$ cat config.mk
export PLATFORM = asap7
export DESIGN_NAME = qdr_traffic_gen
export DESIGN_NICKNAME = d
export VERILOG_FILES = /design/src/rtl/qdr_traffic_gen.sv
export SDC_FILE = /design/constraint.sdc
export NUM_CORES = 1
export LEC_CHECK = 0
export ABC_AREA = 1
export BUFFER_PORTS_ARGS = -buffer_cell BUFx2_ASAP7_75t_R
export CAP_MARGIN = 0
export CORE_MARGIN = 1.2
export CORE_UTILIZATION = 55
export CORNER = BC
export DETAILED_ROUTE_END_ITERATION = 16
export PLACE_DENSITY = 0.75
export SYNTH_ARGS = -nofsm -noshare
export SYNTH_HDL_FRONTEND = slang
export SYNTH_SLANG_ARGS = --single-unit
export TNS_END_PERCENT = 50
$ cat constraint.sdc
# times in ps, capacitances in fF
create_clock -name clk -period 1740 [get_ports clk]
set_input_delay 87 -clock clk [delete_from_list [all_inputs] [get_ports clk]]
set_output_delay 87 -clock clk [all_outputs]
set_load 5 [all_outputs]
$ cat src/rtl/qdr_traffic_gen.sv
`default_nettype none
// ============================================================================
// Module   : qdr_traffic_gen
// Purpose  : Self-checking QDR memory traffic generator. Each pass writes a
//            pattern to every word in [addr_lo, addr_hi], then reads the words
//            back and compares them against the same pattern. Passes alternate
//            pattern polarity. Errors are counted and reported as sticky.
// Optional : `define QDR_TG_ERR_CAPTURE_EN adds err_addr/err_exp/err_got.
//            These ports hold the first miscompare seen after start.
// Ports    : clk, rst_n (sync, active-low)
//            control   : cal_done, start, loop, stop, mode, addr_lo, addr_hi
//            write req : wr_cmd, wr_addr, wr_data, wr_bw_n, wr_rdy
//            read req  : rd_cmd, rd_addr, rd_rdy
//            read ret  : rd_valid, rd_data
//            status    : busy, done, compare_error, err_cnt, pass_cnt
// Revision : 1.0 - initial release
// ============================================================================
module qdr_traffic_gen #(
    parameter int DATA_WIDTH = 36,
    parameter int BW_WIDTH   = DATA_WIDTH / 9,
    parameter int ADDR_WIDTH = 18,
    parameter int RD_DEPTH   = 16
) (
    input  logic                  clk,
    input  logic                  rst_n,
    input  logic                  cal_done,
    input  logic                  start,
    input  logic                  loop,
    input  logic                  stop,
    input  logic [1:0]            mode,
    input  logic [ADDR_WIDTH-1:0] addr_lo,
    input  logic [ADDR_WIDTH-1:0] addr_hi,
    output logic                  wr_cmd,
    output logic [ADDR_WIDTH-1:0] wr_addr,
    output logic [DATA_WIDTH-1:0] wr_data,
    output logic [BW_WIDTH-1:0]   wr_bw_n,
    input  logic                  wr_rdy,
    output logic                  rd_cmd,
    output logic [ADDR_WIDTH-1:0] rd_addr,
    input  logic                  rd_rdy,
    input  logic                  rd_valid,
    input  logic [DATA_WIDTH-1:0] rd_data,
    output logic                  busy,
    output logic                  done,
    output logic                  compare_error,
    output logic [15:0]           err_cnt,
`ifdef QDR_TG_ERR_CAPTURE_EN
    output logic [ADDR_WIDTH-1:0] err_addr,
    output logic [DATA_WIDTH-1:0] err_exp,
    output logic [DATA_WIDTH-1:0] err_got,
`endif
    output logic [15:0]           pass_cnt
);

    localparam int c_ptr_w = $clog2(RD_DEPTH);
    localparam int c_rep   = (DATA_WIDTH + ADDR_WIDTH - 1) / ADDR_WIDTH;

    typedef enum logic [2:0] {
        IDLE     = 3'd0,
        WAIT_CAL = 3'd1,
        WRITE    = 3'd2,
        READ     = 3'd3,
        DRAIN    = 3'd4,
        DONE     = 3'd5
    } state_t;

    // Pattern is purely a function of address and pass parity, so the read
    // side can regenerate the expected word from the queued address alone.
    function automatic logic [DATA_WIDTH-1:0] f_pattern(
        input logic [1:0]            m,
        input logic [ADDR_WIDTH-1:0] a,
        input logic                  p
    );
        logic [c_rep*ADDR_WIDTH-1:0] wide;
        logic [ADDR_WIDTH-1:0]       pos;
        logic [DATA_WIDTH-1:0]       v;
        wide = {c_rep{a}};
        pos  = a % ADDR_WIDTH'(DATA_WIDTH);
        case (m)
            2'd0:    v = wide[DATA_WIDTH-1:0];
            2'd1:    v = {{(DATA_WIDTH-1){1'b0}}, 1'b1} << pos;
            2'd2:    v = ~wide[DATA_WIDTH-1:0];
            default: v = {DATA_WIDTH{a[0]}};
        endcase
        return v ^ {DATA_WIDTH{p}};
    endfunction

    state_t                r_state;
    state_t                w_state_nxt;
    logic [ADDR_WIDTH-1:0] r_addr;
    logic                  r_parity;
    logic                  r_stop_seen;
    logic                  r_cmp_err;
    logic [15:0]           r_err_cnt;
    logic [15:0]           r_pass_cnt;

    logic [ADDR_WIDTH-1:0] r_fifo [RD_DEPTH];
    logic [c_ptr_w-1:0]    r_wptr;
    logic [c_ptr_w-1:0]    r_rptr;
    logic [c_ptr_w:0]      r_count;

    logic                  w_start_acc;
    logic                  w_flush;
    logic                  w_pass_begin;
    logic                  w_drain_exit;
    logic                  w_last;
    logic                  w_wr_fire;
    logic                  w_rd_fire;
    logic                  w_empty;
    logic                  w_full;
    logic                  w_ret;
    logic                  w_pop;
    logic [ADDR_WIDTH-1:0] w_head_addr;
    logic [DATA_WIDTH-1:0] w_exp;
    logic                  w_miscmp;

    assign w_last    = (r_addr == addr_hi);
    assign w_empty   = (r_count == '0);
    assign w_full    = (r_count == (c_ptr_w+1)'(RD_DEPTH));
    assign w_wr_fire = wr_cmd && wr_rdy;
    assign w_rd_fire = rd_cmd && rd_rdy;

    // ------------------------------------------------------------------ FSM
    always_ff @(posedge clk) begin
        if (!rst_n) r_state <= IDLE;
        else        r_state <= w_state_nxt;
    end

    always_comb begin
        w_state_nxt  = r_state;
        w_start_acc  = 1'b0;
        w_flush      = 1'b0;
        w_pass_begin = 1'b0;
        w_drain_exit = 1'b0;
        case (r_state)
            IDLE, DONE: begin
                if (start) begin
                    w_state_nxt = WAIT_CAL;
                    w_start_acc = 1'b1;
                end
            end
            WAIT_CAL: begin
                if (addr_lo > addr_hi) begin
                    w_state_nxt = DONE;
                end else if (cal_done) begin
                    w_state_nxt  = WRITE;
                    w_pass_begin = 1'b1;
                end
            end
            WRITE: begin
                if (!cal_done) begin
                    w_state_nxt = IDLE;
                    w_flush     = 1'b1;
                end else if (w_wr_fire && w_last) begin
                    w_state_nxt = READ;
                end
            end
            READ: begin
                if (!cal_done) begin
                    w_state_nxt = IDLE;
                    w_flush     = 1'b1;
                end else if (w_rd_fire && w_last) begin
                    w_state_nxt = DRAIN;
                end
            end
            DRAIN: begin
                if (!cal_done) begin
                    w_state_nxt = IDLE;
                    w_flush     = 1'b1;
                end else if (w_empty) begin
                    w_drain_exit = 1'b1;
                    // A stop arriving in the exit cycle itself still ends the run.
                    if (loop && !(r_stop_seen || stop)) begin
                        w_state_nxt  = WRITE;
                        w_pass_begin = 1'b1;
                    end else begin
                        w_state_nxt = DONE;
                    end
                end
            end
            default: w_state_nxt = IDLE;
        endcase
    end

    // ------------------------------------------------------------- outputs
    assign busy    = (r_state == WAIT_CAL) || (r_state == WRITE) ||
                     (r_state == READ)     || (r_state == DRAIN);
    assign done    = (r_state == DONE);
    assign wr_cmd  = (r_state == WRITE);
    assign wr_addr = wr_cmd ? r_addr : '0;
    assign wr_data = wr_cmd ? f_pattern(mode, r_addr, r_parity) : '0;
    assign wr_bw_n = '0;
    assign rd_cmd  = (r_state == READ) && !w_full;
    assign rd_addr = (r_state == READ) ? r_addr : '0;

    assign compare_error = r_cmp_err;
    assign err_cnt       = r_err_cnt;
    assign pass_cnt      = r_pass_cnt;

    // ------------------------------------------------------ address / pass
    always_ff @(posedge clk) begin
        if (!rst_n) begin
            r_addr <= '0;
        end else if (w_pass_begin) begin
            r_addr <= addr_lo;
        end else if ((r_state == WRITE) && w_wr_fire) begin
            r_addr <= w_last ? addr_lo : r_addr + ADDR_WIDTH'(1);
        end else if ((r_state == READ) && w_rd_fire && !w_last) begin
            r_addr <= r_addr + ADDR_WIDTH'(1);
        end
    end

    always_ff @(posedge clk) begin
        if (!rst_n || w_start_acc) begin
            r_parity    <= 1'b0;
            r_stop_seen <= 1'b0;
            r_pass_cnt  <= '0;
        end else begin
            if (stop && busy)  r_stop_seen <= 1'b1;
            if (w_drain_exit) begin
                r_parity   <= ~r_parity;
                r_pass_cnt <= r_pass_cnt + 16'd1;
            end
        end
    end

    // ------------------------------------------------- outstanding-read FIFO
    // Returns are ignored in IDLE so that late data from an abandoned run
    // (after reset or calibration loss) is neither compared nor counted.
    assign w_ret       = rd_valid && (r_state != IDLE);
    assign w_pop       = w_ret && !w_empty;
    assign w_head_addr = r_fifo[r_rptr];

    always_ff @(posedge clk) begin
        if (w_rd_fire) r_fifo[r_wptr] <= r_addr;
    end

    always_ff @(posedge clk) begin
        if (!rst_n || w_flush || w_start_acc) begin
            r_wptr  <= '0;
            r_rptr  <= '0;
            r_count <= '0;
        end else begin
            if (w_rd_fire) r_wptr <= r_wptr + c_ptr_w'(1);
            if (w_pop)     r_rptr <= r_rptr + c_ptr_w'(1);
            case ({w_rd_fire, w_pop})
                2'b10:   r_count <= r_count + (c_ptr_w+1)'(1);
                2'b01:   r_count <= r_count - (c_ptr_w+1)'(1);
                default: r_count <= r_count;
            endcase
        end
    end

    // ------------------------------------------------------------- compare
    assign w_exp    = f_pattern(mode, w_head_addr, r_parity);
    assign w_miscmp = w_ret && (w_empty || (rd_data != w_exp));

    always_ff @(posedge clk) begin
        if (!rst_n || w_start_acc) begin
            r_cmp_err <= 1'b0;
            r_err_cnt <= '0;
        end else if (w_miscmp) begin
            r_cmp_err <= 1'b1;
            if (r_err_cnt != 16'hFFFF) r_err_cnt <= r_err_cnt + 16'd1;
        end
    end

`ifdef QDR_TG_ERR_CAPTURE_EN
    logic                  r_cap_vld;
    logic [ADDR_WIDTH-1:0] r_err_addr;
    logic [DATA_WIDTH-1:0] r_err_exp;
    logic [DATA_WIDTH-1:0] r_err_got;

    // Empty-FIFO errors have no address to attribute, so addr/exp read as 0.
    always_ff @(posedge clk) begin
        if (!rst_n || w_start_acc) begin
            r_cap_vld  <= 1'b0;
            r_err_addr <= '0;
            r_err_exp  <= '0;
            r_err_got  <= '0;
        end else if (w_miscmp && !r_cap_vld) begin
            r_cap_vld  <= 1'b1;
            r_err_addr <= w_empty ? '0 : w_head_addr;
            r_err_exp  <= w_empty ? '0 : w_exp;
            r_err_got  <= rd_data;
        end
    end

    assign err_addr = r_err_addr;
    assign err_exp  = r_err_exp;
    assign err_got  = r_err_got;
`endif

endmodule
`default_nettype wire

==> impl_metrics.py, run 1 <==
metrics = {
    "worst_hold_path": {
        "hp-class": "in2reg",
    },
    "clock_network": {
        "clkTransAtPathRegs_ps": 16,
        "cts_buffer_depth": 3,
        "cts_tree": "done",
        "numCtsBuffers": 20,
        "cts_sinks": 361,
        "cts-hold-fix-buffers": 0,
        "insertion_delay_ps": 76,
        "post_cts_resized": 0,
        "cts-root-buf": "BUFx8",
        "htree_levels": 1,
        "postCtsSetupRepairBufs": 0,
    },
    "layout": {
        "syn_to_final_growth_pct": 4.42,
        "drive_gt1_share_pct": 27.8,
        "finalNetCount": 3360,
        "antenna_cells": 0,
    },
    "synth": {
        "yosys.area.top_type": "DFFHQNx1",
        "syn_avg_cell_area_um2": 0.117,
        "syn_area_um2": 381,
        "synth_seq_cells": 361,
        "yosys-top-cells-count": "NAND2x1, AO21x1, DFFHQNx1",
        "yosysWarnings": 1,
        "async_flop_share_pct": 0,
        "synthCells": 3248,
        "synth_most_common_cell": "NAND2x1",
        "yosysSeqAreaShare_pct": 27.6,
        "yosys-top-cells-area": "DFFHQNx1, NAND2x1, OA21x2",
        "synth_top_area_share_pct": 27.6,
        "synthDistinctLibCells": 42,
        "synthFlopType": "DFFHQNx1",
    },
    "worst_setup_path": {
        "crit_path_end_kind": "primary output",
        "max_stage_delay_ps": 77,
        "path_max_fanout": 14,
        "critPathMostFrequentCell": "NAND2x1",
        "cpMaxStageDelayCell": "DFFHQNx1",
        "crit_type": "reg2out",
        "start_kind": "flop",
        "cp.arrival_ps": 1361,
        "required_ps": 1653,
    },
    "routing": {
        "m2Wirelength_mm": 3.27,
        "ant_nets": 0,
        "wl_m4_mm": 1.03,
        "dr.pass1.iters": 4,
        "wl_mm": 8.81,
        "wl_m3_mm": 4.24,
        "post_drt_wl_per_cell_um": 2.50,
        "drt_iter0_drc": 447,
        "drc": 0,
        "avgViaCountPerCell": 7.92,
        "num_vias": 27942,
    },
    "grt": {
        "grt_usage_pct": 12.5,
        "grt_pass1_wl_mm": 13.5,
        "grt_pass1_vias": 25204,
        "globalRoute.totalOverflow": 0,
        "grt_max_degree": 128,
    },
    "die": {
        "rows": 96,
        "initial_core_util_pct": 56.1,
        "core_region_area_um2": 680,
        "die_y_um": 28.7,
        "io_pins": 196,
        "die_w_um": 28.7,
        "die-area_um2": 825,
    },
    "timing": {
        "finalCritPeriodShare_pct": 83.2,
        "maxSlewViolCount": 0,
        "setup_violations": 0,
        "finalClockSkew_ps": 9.96,
        "hold_viol": 0,
        "maxSlewHeadroom_pct": 16.0,
        "min_period_ps": 1448,
        "max_freq_mhz": 691,
        "max_slew.worst_pin.slew_ps": 269,
        "tns_ps": 0,
        "rsz0062_at_grt": "false",
    },
    "place": {
        "port_buffers": 191,
        "dp_hpwl_mm": 6.15,
        "place_congestion": 0.610,
    },
    "job": {
        "drv_cap": 0,
    },
    "status": {
        "run_status": "complete, no violations",
    },
}
path summary, 6_finish.rpt:
check | from | endpoint | slack (ps) | depth (start not counted)
setup / recovery | r_addr[16] | wr_data[18] | 292 | 60
hold / removal | stop | r_stop_seen | 31 | 3
setup reg to reg | flop | err_cnt[4] | 332 | 60
hold reg to reg | err_cnt[15] | err_cnt[15] | 37 | 1
layer usage:
| metal | GRT usage, % | share of wire, % |
|---|---|---|
| M6 | 0 | 0.034 |
| M5 | 2.09 | 3.0 |
| M3 | 25.4 | 48 |
| M4 | 2.92 | 12 |
| M2 | 30.1 | 37 |
| M7 | 0 | 0 |
metrics by stage:
step	instance area, um^2	util, %	hold WS [ps]	worst slack, ps	cells
after floorplan	381	-	35.1	546	3251
after global placement	388	57.1	36.1	379	3492
final	398	58.5	30.8	292	3529
after CTS	398	58.5	25.8	301	3529
after global routing	398	58.5	24.6	237	3529
after detailed placement	388	57.1	36.9	382	3493
state kept, by name, summed over array words and instances, names as in the netlist, named ones only:
name / flops
r_addr: 18
pass_cnt: 16
r_count: 5
err_cnt: 16
compare_error: 1
r_fifo: 288
r_stop_seen: 1
r_rptr: 4
r_parity: 1
r_state: 3
r_wptr: 4
worst max-delay path, delay by kind of cell (launching register included):
family	cells	cell delay [ps]
AO/OA/AOI/OAI	16	307
XOR/XNOR	6	185
adder cells (fa/ha/maj)	1	17
buffers and inverters	9	174
flip-flops	1	77
AND/OR/NAND/NOR	28	509
area by class of cell:
class / instances / area, um^2
clock buffers: 26 / 7.55
fillers: 3540 / 282
multi-input cells: 2376 / 246
well taps: 241 / 7.03
inverters: 294 / 13.0
clock inverters: 10 / 2.29
tie cells: 4 / 0.175
repair buffers: 217 / 16.5
flip-flops and latches: 361 / 105
cells in the final DEF (no fill, tap or decap), types with 10 or more instances in the layout:
cell type / instances
OA211x2: 11
NOR2x1: 254
XOR2x2: 115
AO21x1: 393
NOR3x1: 14
NAND2x1: 452
AOI21x1: 185
OA21x2: 356
AND3x1: 99
DFFHQNx1: 358
BUFx16f: 17
NAND2x2: 10
BUFx3: 23
AND2x2: 100
OR4x1: 10
OAI21x1: 200
NAND3x1: 73
BUFx2: 191
XNOR2x2: 35
INVx1: 285
cells by family (layout without fill, tap and decap cells):
logic type | after synthesis | count (layout) | share of synthesized area [%]
AOI/OAI and AO/OA | 1166 | 1166 | 31.5
and+or+nand+nor | 1047 | 1047 | 26.2
buffers and inverters | 510 | 547 | 7.79
DFF | 361 | 361 | 27.6
xor gates and xnor gates | 157 | 157 | 6.63
adders and majority gates | 6 | 6 | 0.264
other | 1 | 4 | 0.0115
Power of run 1 is left out: the tool's default activity adds up to more than one toggle a clock period on the data nets, which glitch-free logic cannot reach.
==> run 2: changes to the inputs <==
Settings changed: PLACE_DENSITY 0.75 to 0.78.
Clock period 1740 ps to 1190 ps, I/O delays scaled along.
==> run 2 against run 1 <==
The run now ends with negative setup slack unresolved; via count rose by 5.6%; setup slack got worse by 310 ps; sequential share of layout area fell by 1.8 points; register-to-register slack got worse by 320 ps; count of clock-buffer cells in the layout rose by 4; global-route usage rose by 0.20 points; core utilization rose by 4.3 points; wire length rose by 5.8%; final cell count rose by 6.4%; first-iteration DRC count rose by 20%; critical path depth rose by 1; critical endpoint is now wr_data[4]; largest cell class unchanged; highest routed layer unchanged.
==> impl_metrics.py, run 2 (synthesized netlist as in run 1, its figures left out) <==
metrics = {
    "grt": {
        "globalRoute.totalOverflow": 0,
        "grt_pass1_vias": 25868,
        "grt_max_degree": 61,
        "grt_pass1_wl_mm": 13.8,
        "grt_usage_pct": 12.7,
    },
    "worst_setup_path": {
        "crit_type": "reg2out",
        "critPathMostFrequentCell": "NAND2x1",
        "max_stage_delay_ps": 44,
        "path_max_fanout": 5,
        "crit_path_end_kind": "primary output",
        "start_kind": "flop",
        "required_ps": 1131,
        "critPathLaunch": "r_addr[14]",
        "cp.arrival_ps": 1146,
        "cpMaxStageDelayCell": "DFFHQNx1",
    },
    "timing": {
        "maxSlewHeadroom_pct": 12.2,
        "finalCritPeriodShare_pct": 101,
        "setup_slack_ps": -15.5,
        "finalClockSkew_ps": 9.37,
        "setup_violations": 35,
        "maxSlewViolCount": 0,
        "max_slew.worst_pin.slew_ps": 281,
        "rsz0062_at_grt": "true",
        "hold_viol": 0,
        "max_freq_mhz": 830,
        "min_period_ps": 1205,
        "tns_ps": -322,
    },
    "layout": {
        "final_cell_mix": "NAND2x1, AO21x1, DFFHQNx1, OA21x2, INVx1",
        "largest_reg_flops": 288,
        "finalNetCount": 3584,
        "syn_to_final_growth_pct": 12.1,
        "stdcell_count": 3754,
        "antenna_cells": 0,
        "drive_gt1_share_pct": 34.4,
        "mostFrequentLayoutCell": "NAND2x1",
        "largest-register": "r_fifo",
        "nFillCells": 3236,
        "final_area_um2": 427,
        "reg_top3": "r_fifo x288, r_addr x18",
    },
    "routing": {
        "drt_iter0_drc": 535,
        "avgViaCountPerCell": 7.86,
        "post_drt_wl_per_cell_um": 2.48,
        "drc": 0,
        "wl_mm": 9.32,
        "ant_nets": 0,
        "dr.pass1.iters": 6,
        "num_vias": 29495,
    },
    "job": {
        "drv_cap": 0,
    },
    "clock_network": {
        "cts-root-buf": "BUFx8",
        "cts_sinks": 361,
        "numCtsBuffers": 21,
        "insertion_delay_ps": 72,
        "cts_buffer_depth": 3,
        "htree_levels": 1,
        "cts_tree": "done",
        "clkTransAtPathRegs_ps": 16,
    },
    "place": {
        "dp_cells": 3530,
        "dp_hpwl_mm": 6.30,
        "place_congestion": 0.606,
        "port_buffers": 191,
        "placed_cell_area_um2": 392,
    },
    "die": {
        "rows": 96,
        "die_y_um": 28.7,
        "core_region_area_um2": 680,
        "die-area_um2": 825,
        "initial_core_util_pct": 56.1,
        "die_w_um": 28.7,
        "io_pins": 196,
    },
    "worst_hold_path": {
        "hp-start": "stop",
        "hp-class": "in2reg",
    },
    "status": {
        "run_status": "complete, but fails checks",
        "violations": "negative setup slack",
    },
}
==> run 2: cell types whose count changed in the layout (fill, tap and decap cells not counted), moves of 18 or more <==
cell	before	now
NAND2x2	10	28
BUFx6f	2	37
BUFx3	23	228
NAND3x1	73	49
BUFx2	191	160
NAND3x2	2	26
==> run 2: critical path: cells and delay by family, from the launching register on <==
family	cells	cell delay, ps
DFF	1	44
and+or+nand+nor	32	474
buffers and inverters	7	109
adders and majority gates	1	18
AOI/OAI and AO/OA	15	242
xor gates and xnor gates	6	167
==> run 2: path summary, 6_finish.rpt <==
path / cells after the start / slack, ps / endpoint
max: 61 / -15 / wr_data[4]
min: 3 / 5 / r_stop_seen
max reg2reg: 64 / 10 / err_cnt[7]
min reg2reg: 1 / 38 / r_stop_seen
==> run 2: metrics by stage <==
step	setup slack (ps)	hold slack, ps	utilization [%]
2_1_floorplan	23.4	35.1	-
3_3_place_gp	-17.5	36.2	57.6
3_5_place_dp	-51.9	36.2	57.6
4_1_cts	-12.3	1.04	60.4
5_1_grt	-47.4	0.742	62.8
6_report	-15.5	4.60	62.8
==> run 2: metal layers <==
metal  track usage (%)  up-vias  wire [um]
M2                29.6    16129       3270
M3                26.7     2013       4700
M5                1.82        2        216
M7                   0        -          0
M1                   -    11156          -
M6                   0        0          1
M4                3.13      195       1140
==> run 2: area by class of cell <==
| cell class | instances | area (um^2) | share of cell area, % |
|---|---|---|---|
| tie | 4 | 0.175 | 0.0409 |
| tap | 241 | 7.03 | 1.64 |
| sequential | 361 | 105 | 24.6 |
| timing repair inverter | 1 | 0.0875 | 0.0205 |
| inverter | 294 | 13.3 | 3.12 |
| multi-input combinational | 2377 | 252 | 58.9 |
| timing repair buffer | 438 | 39.9 | 9.34 |
| clock inverter | 8 | 1.59 | 0.372 |
| clock buffer | 30 | 8.21 | 1.92 |
==> run 2: timing repair <==
item | in CTS | in global routing
gates resized for setup | 51 | 87
hold endpoints to repair | 0 | 0
gates cloned | 1 | 7
hold buffers | 0 | 0
pin swaps | 70 | 165
setup buffers | 68 | 111
endpoints found under the setup margin | 53 | 53
Power of run 2 is left out for the same reason.
==> run 3: changes to the inputs <==
Settings changed: ABC_AREA 1 to unset.
==> run 3 against run 2 <==
The flow now finishes without violations; sequential share of layout area increased by 2.3 points; register-to-register slack better by 110 ps; final cell count is 8.7% lower; area after synthesis fell by 1.3%; sequential cell count unchanged; setup slack gained 49 ps; critical path type unchanged; critical endpoint is now wr_data[10].
==> impl_metrics.py, run 3 <==
metrics = {
    "status": {
        "run_status": "complete, no violations",
    },
    "synth": {
        "synthCells": 3161,
        "async_flop_share_pct": 0,
        "synth_most_common_cell": "NAND2x1",
        "yosys.area.top_type": "DFFHQNx1",
        "yosysSeqAreaShare_pct": 28.0,
        "synth_top_area_share_pct": 28.0,
        "yosys-top-cells-area": "DFFHQNx1, OA21x2, NAND2x1",
        "syn_avg_cell_area_um2": 0.119,
        "yosysWarnings": 1,
        "synth_seq_cells": 361,
        "synthDistinctLibCells": 53,
        "yosys-top-cells-count": "NAND2x1, OA21x2, DFFHQNx1",
        "synthFlopType": "DFFHQNx1",
        "syn_area_um2": 376,
    },
    "timing": {
        "finalCritPeriodShare_pct": 97.2,
        "hold_viol": 0,
        "setup_slack_ps": 33.5,
        "holdWs_ps": 5.59,
        "max_slew.worst_pin.slew_ps": 237,
        "tns_ps": 0,
        "setup_violations": 0,
        "maxSlewHeadroom_pct": 25.8,
        "rsz0062_at_grt": "false",
        "min_period_ps": 1157,
        "finalClockSkew_ps": 12.7,
        "max_freq_mhz": 865,
        "maxSlewViolCount": 0,
    },
    "layout": {
        "final_area_um2": 391,
        "largest_reg_flops": 288,
        "drive_gt1_share_pct": 39.6,
        "largest-register": "r_fifo",
        "nFillCells": 3508,
        "syn_to_final_growth_pct": 3.87,
        "reg_top3": "r_fifo x288, r_addr x18",
        "final_cell_mix": "NAND2x1, OA21x2, DFFHQNx1, INVx1, AO21x1",
        "mostFrequentLayoutCell": "NAND2x1",
        "antenna_cells": 0,
        "finalNetCount": 3256,
    },
    "worst_setup_path": {
        "crit_type": "reg2out",
        "start_kind": "flop",
        "critPathLaunch": "r_addr[13]",
        "cp.arrival_ps": 1097,
        "required_ps": 1131,
        "crit_path_end_kind": "primary output",
        "rr_endpoint": "err_cnt[2]",
        "max_stage_delay_ps": 84,
        "path_max_fanout": 20,
        "rrSetupSlack_ps": 120,
        "cpMaxStageDelayCell": "AOI211x1",
        "ff2ff_path_depth": 32,
    },
    "worst_hold_path": {
        "worstHoldPathCells": 3,
        "hp-class": "in2reg",
        "whs_endpoint": "r_stop_seen",
        "hp-start": "stop",
    },
    "clock_network": {
        "cts_tree": "done",
        "insertion_delay_ps": 77,
        "numCtsBuffers": 21,
        "cts-hold-fix-buffers": 0,
        "postCtsSetupRepairBufs": 0,
        "cts_sinks": 361,
        "clkTransAtPathRegs_ps": 15,
        "post_cts_resized": 0,
        "htree_levels": 1,
        "cts-root-buf": "BUFx8",
        "cts_buffer_depth": 3,
    },
    "die": {
        "initial_core_util_pct": 55.7,
        "die_w_um": 28.6,
        "io_pins": 196,
        "die_y_um": 28.6,
        "die-area_um2": 816,
        "rows": 96,
        "core_region_area_um2": 676,
    },
    "routing": {
        "ant_nets": 0,
        "drc": 0,
        "drt_iter0_drc": 701,
        "dr.pass1.iters": 5,
        "num_vias": 29251,
        "wl_mm": 8.98,
        "avgViaCountPerCell": 8.54,
        "post_drt_wl_per_cell_um": 2.62,
    },
    "place": {
        "dp_slack_ps": 124,
        "dp_hpwl_mm": 6.41,
        "port_buffers": 191,
        "placed_cell_area_um2": 382,
        "place_congestion": 0.615,
    },
    "grt": {
        "grt_max_degree": 101,
        "grt_pass1_wl_mm": 13.6,
        "grt_usage_pct": 12.5,
        "grt_pass1_vias": 25813,
        "globalRoute.totalOverflow": 0,
    },
    "job": {
        "drv_cap": 0,
    },
}
-- run 3: cell count changes after synthesis, moves of 50 or more --
cell     change
AO21x1     -165
AOI21x1    -146
NAND3x1     -60
NOR2x1     -188
OA211x2    +171
OA21x2      +50
OAI21x1    -137
OR3x1      +133
XNOR2x2     +63
XOR2x2      -66
-- run 3: layout make-up --
cell class / instances / area [um^2] / share of cell area, %
Timing Repair Buffer: 221 / 16.7 / 4.28
Inverter: 298 / 13.1 / 3.34
Tap cell: 241 / 7.03 / 1.80
Clock inverter: 10 / 1.71 / 0.436
Multi-Input combinational cell: 2263 / 239 / 61.2
Sequential cell: 361 / 105 / 26.9
Tie cell: 4 / 0.175 / 0.0448
Clock buffer: 28 / 7.49 / 1.92
-- run 3: cell families (layout without fill, tap and decap cells) --
family	after synthesis	after routing	share of synthesized area [%]
compound gates	1073	1073	31.8
fa+ha+maj	17	17	0.651
buf+inv	536	557	8.41
xor+xnor	153	153	6.54
flops	361	361	28.0
other cells	1	4	0.0116
simple gates	1020	1020	24.6
-- run 3: worst max path at each step --
stage                   to
6_report       wr_data[10]
5_1_grt        wr_data[10]
4_1_cts        wr_data[10]
3_5_place_dp   wr_data[10]
3_3_place_gp   wr_data[10]
2_1_floorplan   wr_data[0]
-- run 3: routing by layer --
metal / up-vias / wire, um / track usage [%]
M4: 288 / 1020 / 2.57
M3: 2014 / 4570 / 27.1
M5: 2 / 265 / 2.04
M2: 16078 / 3130 / 28.8
M6: 0 / 1 / 0
M1: 10869 / - / -
M7: - / 0 / 0
-- run 3: worst max-delay path, delay by kind of cell, from the launching register on --
kind                       cells  cell delay (ps)
AOI/OAI and AO/OA             14              398
and+or+nand+nor               12              280
xor gates and xnor gates       5              141
DFF                            1               78
buffers and inverters          3               70
adders and majority gates      2               40
-- run 3: per-stage QoR --
stage               cells  util [%]
finish               3426      57.8
global route         3426      57.8
CTS                  3426      57.8
detailed placement   3388      56.5
global placement     3388      56.5
floorplan            3164         -
Power of run 3 is left out for the same reason.
